`src/rtl/ram_port_arbiter.sv`:
```
// ram_port_arbiter
// Shares one single-port synchronous RAM between NUM_REQ requesters. Requests are
// picked round-robin, and only one transaction is in flight at a time.
// The RAM has a registered read: read data comes back one cycle after the address
// is sampled.
//
// Ports:
//   clk, rst      clock (rising edge) and synchronous active-high reset
//   req_valid     per-requester request present
//   req_ready     per-requester accept strobe (combinational, IDLE only)
//   req_we        per-requester 1=write, 0=read
//   req_addr      packed addresses, requester i at [i*ADDR_WIDTH +: ADDR_WIDTH]
//   req_wdata     packed write data, same packing
//   rsp_valid     one-cycle completion pulse to the granted requester
//   rsp_rdata     read data, valid with rsp_valid for reads
//   busy          high whenever the FSM is not idle
//   ram_wr_en     RAM write enable
//   ram_addr      RAM address
//   ram_wr_data   RAM write data
//   ram_rd_data   RAM registered read data
module ram_port_arbiter #(
   parameter int unsigned DATA_WIDTH = 4,
   parameter int unsigned ADDR_WIDTH = 2,
   parameter int unsigned NUM_REQ    = 2
) (
   input  logic                             clk,
   input  logic                             rst,
   input  logic [NUM_REQ-1:0]               req_valid,
   output logic [NUM_REQ-1:0]               req_ready,
   input  logic [NUM_REQ-1:0]               req_we,
   input  logic [NUM_REQ*ADDR_WIDTH-1:0]    req_addr,
   input  logic [NUM_REQ*DATA_WIDTH-1:0]    req_wdata,
   output logic [NUM_REQ-1:0]               rsp_valid,
   output logic [DATA_WIDTH-1:0]            rsp_rdata,
   output logic                             busy,
   output logic                             ram_wr_en,
   output logic [ADDR_WIDTH-1:0]            ram_addr,
   output logic [DATA_WIDTH-1:0]            ram_wr_data,
   input  logic [DATA_WIDTH-1:0]            ram_rd_data
);

   localparam int unsigned GW = (NUM_REQ > 1) ? $clog2(NUM_REQ) : 1;

   typedef enum logic [1:0] {
      IDLE   = 2'd0,
      ACCESS = 2'd1,
      RDWAIT = 2'd2,
      RESP   = 2'd3
   } state_t;

   state_t                 state, state_d;
   logic [GW-1:0]          last_grant, last_grant_d;
   logic [GW-1:0]          gnt, gnt_d;
   logic                   op_we, op_we_d;
   logic                   ram_wr_en_d;
   logic [ADDR_WIDTH-1:0]  ram_addr_d;
   logic [DATA_WIDTH-1:0]  ram_wr_data_d;
   logic [NUM_REQ-1:0]     rsp_valid_d;
   logic [DATA_WIDTH-1:0]  rsp_rdata_d;
   logic                   busy_d;

   logic                   arb_found;
   logic [GW-1:0]          arb_pick;
   logic [GW-1:0]          cand;

   logic [ADDR_WIDTH-1:0]  addr_arr  [NUM_REQ];
   logic [DATA_WIDTH-1:0]  wdata_arr [NUM_REQ];

   // Unpack per-requester address and write data.
   for (genvar g = 0; g < int'(NUM_REQ); g++) begin : g_unpack
      assign addr_arr[g]  = req_addr[g*ADDR_WIDTH +: ADDR_WIDTH];
      assign wdata_arr[g] = req_wdata[g*DATA_WIDTH +: DATA_WIDTH];
   end

   // k-th candidate in round-robin order, starting just after the last grant.
   function automatic logic [GW-1:0] rr_idx(input logic [GW-1:0] base, input int unsigned k);
      int unsigned s;
      s = (32'(base) + k + 32'd1) % NUM_REQ;
      return GW'(s);
   endfunction

   // Round-robin search: first valid requester after last_grant, with wrap-around.
   always_comb begin
      arb_found = 1'b0;
      arb_pick  = '0;
      cand      = '0;
      for (int unsigned k = 0; k < NUM_REQ; k++) begin
         cand = rr_idx(last_grant, k);
         if (!arb_found && req_valid[cand]) begin
            arb_found = 1'b1;
            arb_pick  = cand;
         end
      end
   end

   // Ready only in IDLE and never while reset is asserted.
   always_comb begin
      req_ready = '0;
      if (state == IDLE && !rst && arb_found) begin
         req_ready[arb_pick] = 1'b1;
      end
   end

   // Next-state and next-output logic.
   always_comb begin
      state_d       = state;
      last_grant_d  = last_grant;
      gnt_d         = gnt;
      op_we_d       = op_we;
      ram_wr_en_d   = 1'b0;
      ram_addr_d    = ram_addr;
      ram_wr_data_d = ram_wr_data;
      rsp_valid_d   = '0;
      rsp_rdata_d   = rsp_rdata;

      case (state)
         IDLE: begin
            if (arb_found) begin
               gnt_d         = arb_pick;
               last_grant_d  = arb_pick;
               op_we_d       = req_we[arb_pick];
               ram_wr_en_d   = req_we[arb_pick];
               ram_addr_d    = addr_arr[arb_pick];
               ram_wr_data_d = wdata_arr[arb_pick];
               state_d       = ACCESS;
            end
         end
         ACCESS: begin
            // RAM samples addr/wr_en at the end of this cycle.
            if (op_we) begin
               rsp_valid_d[gnt] = 1'b1;
               state_d          = RESP;
            end else begin
               state_d = RDWAIT;
            end
         end
         RDWAIT: begin
            rsp_rdata_d      = ram_rd_data;
            rsp_valid_d[gnt] = 1'b1;
            state_d          = RESP;
         end
         RESP: begin
            state_d = IDLE;
         end
         default: begin
            state_d = IDLE;
         end
      endcase

      busy_d = (state_d != IDLE);
   end

   // State and output registers.
   always_ff @(posedge clk) begin
      if (rst) begin
         state       <= IDLE;
         last_grant  <= GW'(NUM_REQ - 1);
         gnt         <= '0;
         op_we       <= 1'b0;
         ram_wr_en   <= 1'b0;
         ram_addr    <= '0;
         ram_wr_data <= '0;
         rsp_valid   <= '0;
         rsp_rdata   <= '0;
         busy        <= 1'b0;
      end else begin
         state       <= state_d;
         last_grant  <= last_grant_d;
         gnt         <= gnt_d;
         op_we       <= op_we_d;
         ram_wr_en   <= ram_wr_en_d;
         ram_addr    <= ram_addr_d;
         ram_wr_data <= ram_wr_data_d;
         rsp_valid   <= rsp_valid_d;
         rsp_rdata   <= rsp_rdata_d;
         busy        <= busy_d;
      end
   end

endmodule

```
`config.mk`:
```
export PLATFORM = asap7
export DESIGN_NAME = ram_port_arbiter
export DESIGN_NICKNAME = d
export VERILOG_FILES = /design/src/rtl/ram_port_arbiter.sv
export SDC_FILE = /design/constraint.sdc
export NUM_CORES = 1
export LEC_CHECK = 0
export CORE_MARGIN = 1
export CORE_UTILIZATION = 65
export CORNER = TC
export DETAILED_ROUTE_END_ITERATION = 16
export DONT_BUFFER_PORTS = 1
export PLACE_DENSITY = 0.88
export SETUP_SLACK_MARGIN = 15.0
export SLEW_MARGIN = 15
export SYNTH_ARGS = -nofsm -noshare
export SYNTH_HDL_FRONTEND = slang
export SYNTH_SLANG_ARGS = --single-unit
```
`constraint.sdc`:
```
# times in ps, capacitances in fF
create_clock -name clk -period 600 [get_ports clk]
set_input_delay 120 -clock clk [delete_from_list [all_inputs] [get_ports clk]]
set_output_delay 120 -clock clk [all_outputs]
set_load 10 [all_outputs]
```
==> impl_metrics.toml, run 1 <==
[grt]
use_m2 = 0.1267
overflow = 0
grt_max_degree = 15
globalRoutem4Util = 0.04646
grt_pass1_vias = 822
busiest_layer = "M2"
grt_util_all_layers = 0.06677
wire_length_of_the_first_global_routing_pass_um = 352
use_m3 = 0.1173

[floorplanning]
placement_rows = 16
top_level_ports = 38
die-height_um = 6.409
initial_utilization = 0.6690
design.core.area_sq_um = 18.90
die-area_sq_um = 41.08
floorplan.die.width_um = 6.409

[routing]
route.detailed.vias_per_inst = 6.374
drt_pre_antenna_iters = 2
m4_wirelength_um = 31
drt_iter0_drcs = 8
wl_m2_um = 69
drt.antenna.violating_nets = 0
drc = 0
routed-via-count = 835
wire_per_inst_um = 1.634
m3_length_um = 92
route.final.wire_length_um = 214

[logic_synthesis]
synth_area_sq_um = 12.64
post_synthesis_sequential_element_count = 19
syn_avg_cell_area_sq_um = 0.1264
syn-instance-count = 100
seq_area_frac_synth = 0.4383
synthDistinctLibCells = 21
synth_nets = 122
top_cell_type_s_share_of_synthesized_area = 0.4383
synth.largest_area_cell = "DFFHQNx1"
synthTopCellsByArea = "DFFHQNx1 (44%), AO21x1 (9.0%), OA21x2 (8.9%)"
synthesis.yosys.warnings = 1

[clock_network]
clockBufferDepth = 2
cts_hold_repair.buffers = 0
post_cts.repair.setup_buffers = 0
clk_pin_slew_ps = 34
htree_num_levels = 1
cts_resized = 0
cts_inserted_buffers = 3
clock_tree.root_cell = "BUFx2"
clock-sinks = 19
cts_tree = "done"
clock_latency_ps = 46

[timing]
worst_slack_ps = 255.6
timing.setup.tns_ps = 0
fin_worst_skew_ps = 4.017
max_slew_margin = 0.6742
final.min_clock_period_ps = 344.4
timing.fmax_ghz = 2.904
grt_setup_unrepaired = "no"
timing_hold_violations_final = 0
finalMaxSlewViolations = 0
timing.final.setup_violations = 0
minimum_hold_slack_ps = 52.27
period_share = 0.5740
max_slew.worst_pin.slew_ps = 104.3

[power_and_ir_drop]
power_switching_share = 0.3721
switching_power_uw = 42.60
p_int_uw = 71.89
seqPwrFrac = 0.429
clkPwrFrac = 0.209
p_per_area_nw_per_um2 = 8500
leakage_power_uw = 0.01067
ir_drop_mv = 2.316
finalPower_uw = 114.5
power_frac_comb = 0.363

[run_status]
run_status = "finished, final reports clean"

[placement]
port-buffer-count = 0
gp_routability_congestion = 0.5342
place.detailed.hpwl_um = 172.2
pre_cts_slack_ps = 268.8
numPlacedInstances = 127

[setup_path]
cp_endpoint_kind = "output port"
timing.critical_path.mode_cell = "AND2x2"
startpoint_type = "register"
timing.critical_path.buf_inv = 0
setup.worst_path.class = "reg2out"
critPathMaxFanout = 7
path_delay_family = "simple AND/OR/NAND/NOR gates"
cp_cell_instances = "AND2x4 -> AND2x2 -> AND2x2"
required_ps = 480
cpPeakStageDelay_ps = 79
critical-path-slowest-cell = "DFFHQNx1"
crit_arrival_ps = 224

[finish]
design.final.nets = 122
area_growth_syn_to_layout_pct = 6.573
post_route_cells_drive_above_1_share = 0.3434
antenna_cells_inserted = 0
layout.cells.non_filler = 131
layout.filler_cells = 108

[min_path]
min-delay-path-class = "reg2reg"

[flow_run]
cap_viol_max_count = 0
-- power by group through the flow --
stage / registers [uW] / clock network (uW) / logic [uW]
finish: 49.1 / 23.9 / 41.5
global route: 49.4 / 24.9 / 43.1
CTS: 49.1 / 23.8 / 41.6
detailed placement: 50.8 / 0 / 41.6
global placement: 50.7 / 0 / 41.2
floorplan: 50.4 / 0 / 41.1
-- per-stage QoR --
stage / cell area, sq um / utilization
final: 13.47 / 0.7130
after global routing: 13.47 / 0.7130
after CTS: 13.47 / 0.7130
after detailed placement: 13.05 / 0.6906
after global placement: 13.05 / 0.6906
after floorplan: 12.64 / -
-- synth_stat cells --
master	count
NAND2x1	4
AND3x1	1
BUFx2	2
AND4x2	1
AO21x1	13
OR2x4	1
AO32x1	2
DFFHQNx1	19
AND2x4	1
OAI21x1	2
NOR3x1	2
OA21x2	11
OA211x2	6
BUFx6f	2
INVx1	19
AOI21x1	2
AND2x2	8
NOR2x1	1
INVx2	1
BUFx3	1
AO21x2	1
-- logic make-up after synthesis --
group | after synthesis | share of synthesized area
AO/OA/AOI/OAI | 37 | 0.2976
buffers and inverters | 25 | 0.1119
flip-flops | 19 | 0.4383
AND/OR/NAND/NOR | 19 | 0.1522
-- layout make-up --
| class | instances | area [sq um] | share of cell area |
|---|---|---|---|
| well taps | 32 | 0.9331 | 0.06926 |
| multi-input cells | 56 | 5.686 | 0.4221 |
| clock buffers | 4 | 0.4228 | 0.03139 |
| flip-flops and latches | 19 | 5.540 | 0.4113 |
| inverters | 20 | 0.8894 | 0.06602 |
-- layer usage --
metal	up-vias	part of all wire
M3	69	0.43
M6	0	0
M2	418	0.32
M1	324	-
M7	-	0
M5	0	0.098
M4	24	0.14
-- registers in the layout (all words and copies together) (netlist names) --
| name | flops |
|---|---|
| gnt | 1 |
| busy | 1 |
| rsp_rdata | 4 |
| ram_wr_data | 4 |
| rsp_valid | 2 |
| state | 2 |
| op_we | 1 |
| ram_wr_en | 1 |
| ram_addr | 2 |
| last_grant | 1 |
-- cell usage in the layout, fill, tap and decap left out, types with 2 or more instances in the layout --
| cell type | count |
|---|---|
| AND2x2 | 8 |
| AO21x1 | 13 |
| AO32x1 | 2 |
| AOI21x1 | 2 |
| BUFx2 | 3 |
| DFFHQNx1 | 19 |
| INVx1 | 19 |
| NAND2x1 | 4 |
| NOR3x1 | 2 |
| OA211x2 | 6 |
| OA21x2 | 11 |
| OAI21x1 | 2 |
-- final timing paths --
check	start	end	slack, ps	cells after the start
setup / recovery	state[0]	req_ready[1]	256	3
hold / removal	gnt	rsp_valid[1]	52	1
setup reg to reg	state[0]	op_we	358	4
hold reg to reg	gnt	rsp_valid[1]	52	1
Power figures use the tool's default switching activity.
==> run 2: changes to the inputs <==
- CORE_UTILIZATION: 65 -> 60
- PLACE_DENSITY: 0.88 -> 0.82
- clock period: 600 -> 345 ps (I/O delays scaled with it)
==> impl_metrics.toml, run 2 (synthesized netlist as in run 1, its figures left out) <==
[setup_path]
crit_arrival_ps = 221
worstReg2RegEnd = "op_we"
startpoint = "state[0]"
cpPeakStageDelay_ps = 78
cp_cell_instances = "AND2x4 -> AND2x2 -> AND2x2"
cp_endpoint_kind = "output port"
critical-path-slowest-cell = "DFFHQNx1"
startpoint_type = "register"
required_ps = 276
setup.worst_path.class = "reg2out"
timing.critical_path.mode_cell = "AND2x2"
path_depth_of_the_worst_reg2reg_path = 4
r2r_setup_slack_ps = 106
crit_end = "req_ready[1]"
reg2reg_from = "state[0]"
critPathMaxFanout = 7

[clock_network]
cts_tree = "done"
post_cts.repair.setup_buffers = 0
clock_latency_ps = 45
htree_num_levels = 1
cts_hold_repair.buffers = 0
clock-sinks = 19
clockBufferDepth = 2
cts_inserted_buffers = 3
clk_pin_slew_ps = 31
clock_tree.root_cell = "BUFx2"
cts_resized = 0

[grt]
grt_util_all_layers = 0.06112
grt_pass1_vias = 790
wire_length_of_the_first_global_routing_pass_um = 324
grt_max_degree = 15
overflow = 0

[routing]
drt.antenna.violating_nets = 0
wl_m2_um = 68
route.detailed.vias_per_inst = 6.038
route.final.wire_length_um = 202
m4_wirelength_um = 29
drt_pre_antenna_iters = 2
drc = 0
m3_length_um = 82
routed-via-count = 791
drt_iter0_drcs = 3
wire_per_inst_um = 1.542

[finish]
area_growth_syn_to_layout_pct = 5.535
antenna_cells_inserted = 0
finalInstanceArea_sq_um = 13.34
utilization = 0.6808
commonest_cells_after_routing_fill_and_taps_aside = "INVx1 (19), DFFHQNx1 (19), AO21x1 (13)"
design.final.nets = 122
post_route_cells_drive_above_1_share = 0.3434
layout.cells.non_filler = 131
layout_top_registers = "ram_wr_data (4), rsp_rdata (4)"

[floorplanning]
floorplan.die.width_um = 6.590
top_level_ports = 38
design.core.area_sq_um = 19.60
die-area_sq_um = 43.43
placement_rows = 16
die-height_um = 6.590
initial_utilization = 0.6451

[placement]
placedInstanceArea_sq_um = 13.05
pre_cts_slack_ps = 102.6
port-buffer-count = 0
place.detailed.hpwl_um = 164.1
gp_routability_congestion = 0.5273
numPlacedInstances = 127

[timing]
grt_setup_unrepaired = "no"
max_slew.worst_pin.slew_ps = 103.1
timing.fmax_ghz = 3.447
fin_worst_skew_ps = 3.543
final.min_clock_period_ps = 290.1
finalMaxSlewViolations = 0
timing.setup.tns_ps = 0
period_share = 0.8410
max_slew_margin = 0.6777
timing.final.setup_violations = 0
timing_hold_violations_final = 0
worst_slack_ps = 54.87

[power_and_ir_drop]
ir_drop_mv = 4.210
p_per_area_nw_per_um2 = 14120
leakage_power_uw = 0.01044

[min_path]
min-delay-path-class = "in2reg"

[run_status]
run_status = "finished, final reports clean"

[flow_run]
cap_viol_max_count = 0
-- run 2: area by class of cell --
| cell class | instances | area [sq um] |
|---|---|---|
| Inverter | 20 | 0.8894 |
| Sequential cell | 19 | 5.540 |
| Fill cell | 116 | 6.255 |
| Multi-Input combinational cell | 56 | 5.686 |
| Tap cell | 32 | 0.9331 |
| Clock buffer | 4 | 0.2916 |
-- run 2: power breakdown --
| part | leakage [uW] | total, uW | switching [uW] | internal (uW) |
|---|---|---|---|---|
| clock network | 0.000273 | 31.2 | 19.3 | 11.8 |
| logic | 0.00589 | 71.9 | 48.0 | 23.9 |
| registers | 0.00427 | 85.3 | 5.25 | 80.0 |
| total | 0.0104 | 188 | 72.6 | 116 |
-- run 2: worst min path at each step --
stage,cells past startpoint,end,slack [ps],start
after floorplan,1,rsp_valid[1],52,gnt
after global placement,1,rsp_valid[1],53,gnt
after detailed placement,1,rsp_valid[1],53,gnt
after CTS,1,state[0],10,rst
after global routing,1,state[0],8,rst
final,1,state[0],11,rst
-- run 2: routing by layer --
metal | GRT usage | up-vias | part of all wire
M7 | 0 | - | 0
M6 | 0 | 0 | 0
M5 | 0.04665 | 0 | 0.10
M4 | 0.03960 | 23 | 0.14
M3 | 0.1025 | 60 | 0.41
M2 | 0.1174 | 384 | 0.34
M1 | - | 324 | -
-- run 2: per-stage QoR --
stage               hold slack (ps)  power [uW]
CTS                           9.604       189.3
floorplan                     51.95       159.3
finish                        10.58       188.4
global route                  8.419       193.4
detailed placement            52.70       160.4
global placement              52.55       159.9
-- run 2: worst max-delay path, delay by kind of cell, from the launching register on --
kind	cells	cell delay [ps]
and+or+nand+nor	3	96
DFF	1	78
==> run 3: changes to the inputs <==
- clock period: 345 -> 270 ps (I/O delays scaled with it)
==> impl_metrics.toml, run 3 (synthesized netlist as in run 1, its figures left out) <==
[run_status]
run_status = "finished, final reports clean"

[finish]
antenna_cells_inserted = 0
utilization = 0.7121
layout.filler_cells = 107
area_growth_syn_to_layout_pct = 10.38
layout.cells.non_filler = 137
design.final.nets = 128
post_route_cells_drive_above_1_share = 0.3810
layout_top_registers = "ram_wr_data (4), rsp_rdata (4)"
commonest_cells_after_routing_fill_and_taps_aside = "INVx1 (19), DFFHQNx1 (19), AO21x1 (13)"

[routing]
route.detailed.vias_per_inst = 6.022
routed-via-count = 825
drt_pre_antenna_iters = 3
drt.antenna.violating_nets = 0
route.final.wire_length_um = 217
drt_iter0_drcs = 10
wire_per_inst_um = 1.584
drc = 0

[power_and_ir_drop]
p_per_area_nw_per_um2 = 17660
leakage_power_uw = 0.01134
ir_drop_mv = 5.571

[timing]
max_slew.worst_pin.slew_ps = 103.7
timing.final.setup_violations = 0
timing_hold_violations_final = 0
max_slew_margin = 0.6761
fin_worst_skew_ps = 3.237
finalMaxSlewViolations = 0
final.min_clock_period_ps = 251.2
timing.setup.tns_ps = 0
grt_setup_unrepaired = "yes"
worst_slack_ps = 18.81
timing.fmax_ghz = 3.981
period_share = 0.9303

[placement]
port-buffer-count = 0
numPlacedInstances = 128
pre_cts_slack_ps = 44.92
place.detailed.hpwl_um = 165.7
gp_routability_congestion = 0.5112

[floorplanning]
floorplan.die.width_um = 6.590
die-area_sq_um = 43.43
die-height_um = 6.590
initial_utilization = 0.6451
placement_rows = 16
design.core.area_sq_um = 19.60
top_level_ports = 38

[clock_network]
clock-sinks = 19
clock_latency_ps = 45
cts_inserted_buffers = 3
htree_num_levels = 1
clk_pin_slew_ps = 31
clock_tree.root_cell = "BUFx2"
cts_tree = "done"
clockBufferDepth = 2

[setup_path]
critical-path-slowest-cell = "DFFHQNx1"
cp_cell_instances = "AND2x4 -> AND4x2 -> BUFx6f"
setup.worst_path.class = "reg2out"
required_ps = 216
critPathMaxFanout = 5
startpoint_type = "register"
cp_endpoint_kind = "output port"
cpPeakStageDelay_ps = 62
crit_arrival_ps = 197

[grt]
wire_length_of_the_first_global_routing_pass_um = 330
grt_util_all_layers = 0.06167
grt_max_degree = 15
grt_pass1_vias = 813
overflow = 0

[min_path]
min-delay-path-class = "in2reg"

[flow_run]
cap_viol_max_count = 0
-- run 3: cell count changes in the layout (fill, tap and decap cells not counted), sizes merged --
| cell | delta |
|---|---|
| BUF | +6 |
-- run 3: per-stage QoR --
stage	cell area, sq um	total power, uW	hold slack [ps]
detailed placement	13.14	205.6	50.26
floorplan	12.64	203.5	51.95
CTS	13.65	243.7	1.603
global route	13.95	253.1	5.460
finish	13.95	246.3	8.699
global placement	13.14	204.9	49.92
-- run 3: layer usage --
metal  global-route usage  routed length [um]  vias up
M7                      0                   0        -
M1                      -                   -      336
M4                0.03366                  30       23
M6                      0                   0        0
M3                 0.1070                  91       60
M2                 0.1258                  74      406
M5                0.04057                  20        0
-- run 3: final cells by class --
type / instances / area, sq um / area share
inverters: 20 / 0.8894 / 0.06374
multi-input cells: 56 / 5.745 / 0.4117
repair buffers: 6 / 0.5540 / 0.03971
flip-flops and latches: 19 / 5.540 / 0.3971
clock buffers: 4 / 0.2916 / 0.02090
well taps: 32 / 0.9331 / 0.06688
-- run 3: path summary, 6_finish.rpt --
| check | slack (ps) | from | depth (start not counted) | end |
|---|---|---|---|---|
| hold reg to reg | 54 | gnt | 1 | rsp_valid[1] |
| setup reg to reg | 64 | state[0] | 5 | ram_addr[1] |
| hold / removal | 9 | rst | 1 | last_grant |
| setup / recovery | 19 | state[1] | 3 | req_ready[0] |
-- run 3: repair_timing --
action                                 CTS  global route
setup buffers                            1             2
pin swaps                                0             4
gates resized for setup                  1             2
hold buffers                             1             1
setup endpoints to repair                2             2
endpoints found under the hold margin    2             2
-- run 3: critical path: cells and delay by family, from the launching register on --
| family | cells | cell delay (ps) |
|---|---|---|
| buffers and inverters | 1 | 25 |
| and+or+nand+nor | 2 | 65 |
| DFF | 1 | 62 |
-- run 3: report_power, final --
part	total (uW)	switching [uW]	leakage (uW)	internal (uW)
Clock	39.5	24.3	0.000273	15.1
Sequential	108	5.74	0.00427	102
Combinational	98.8	64.1	0.00680	34.7
Total	246	94.2	0.0113	152
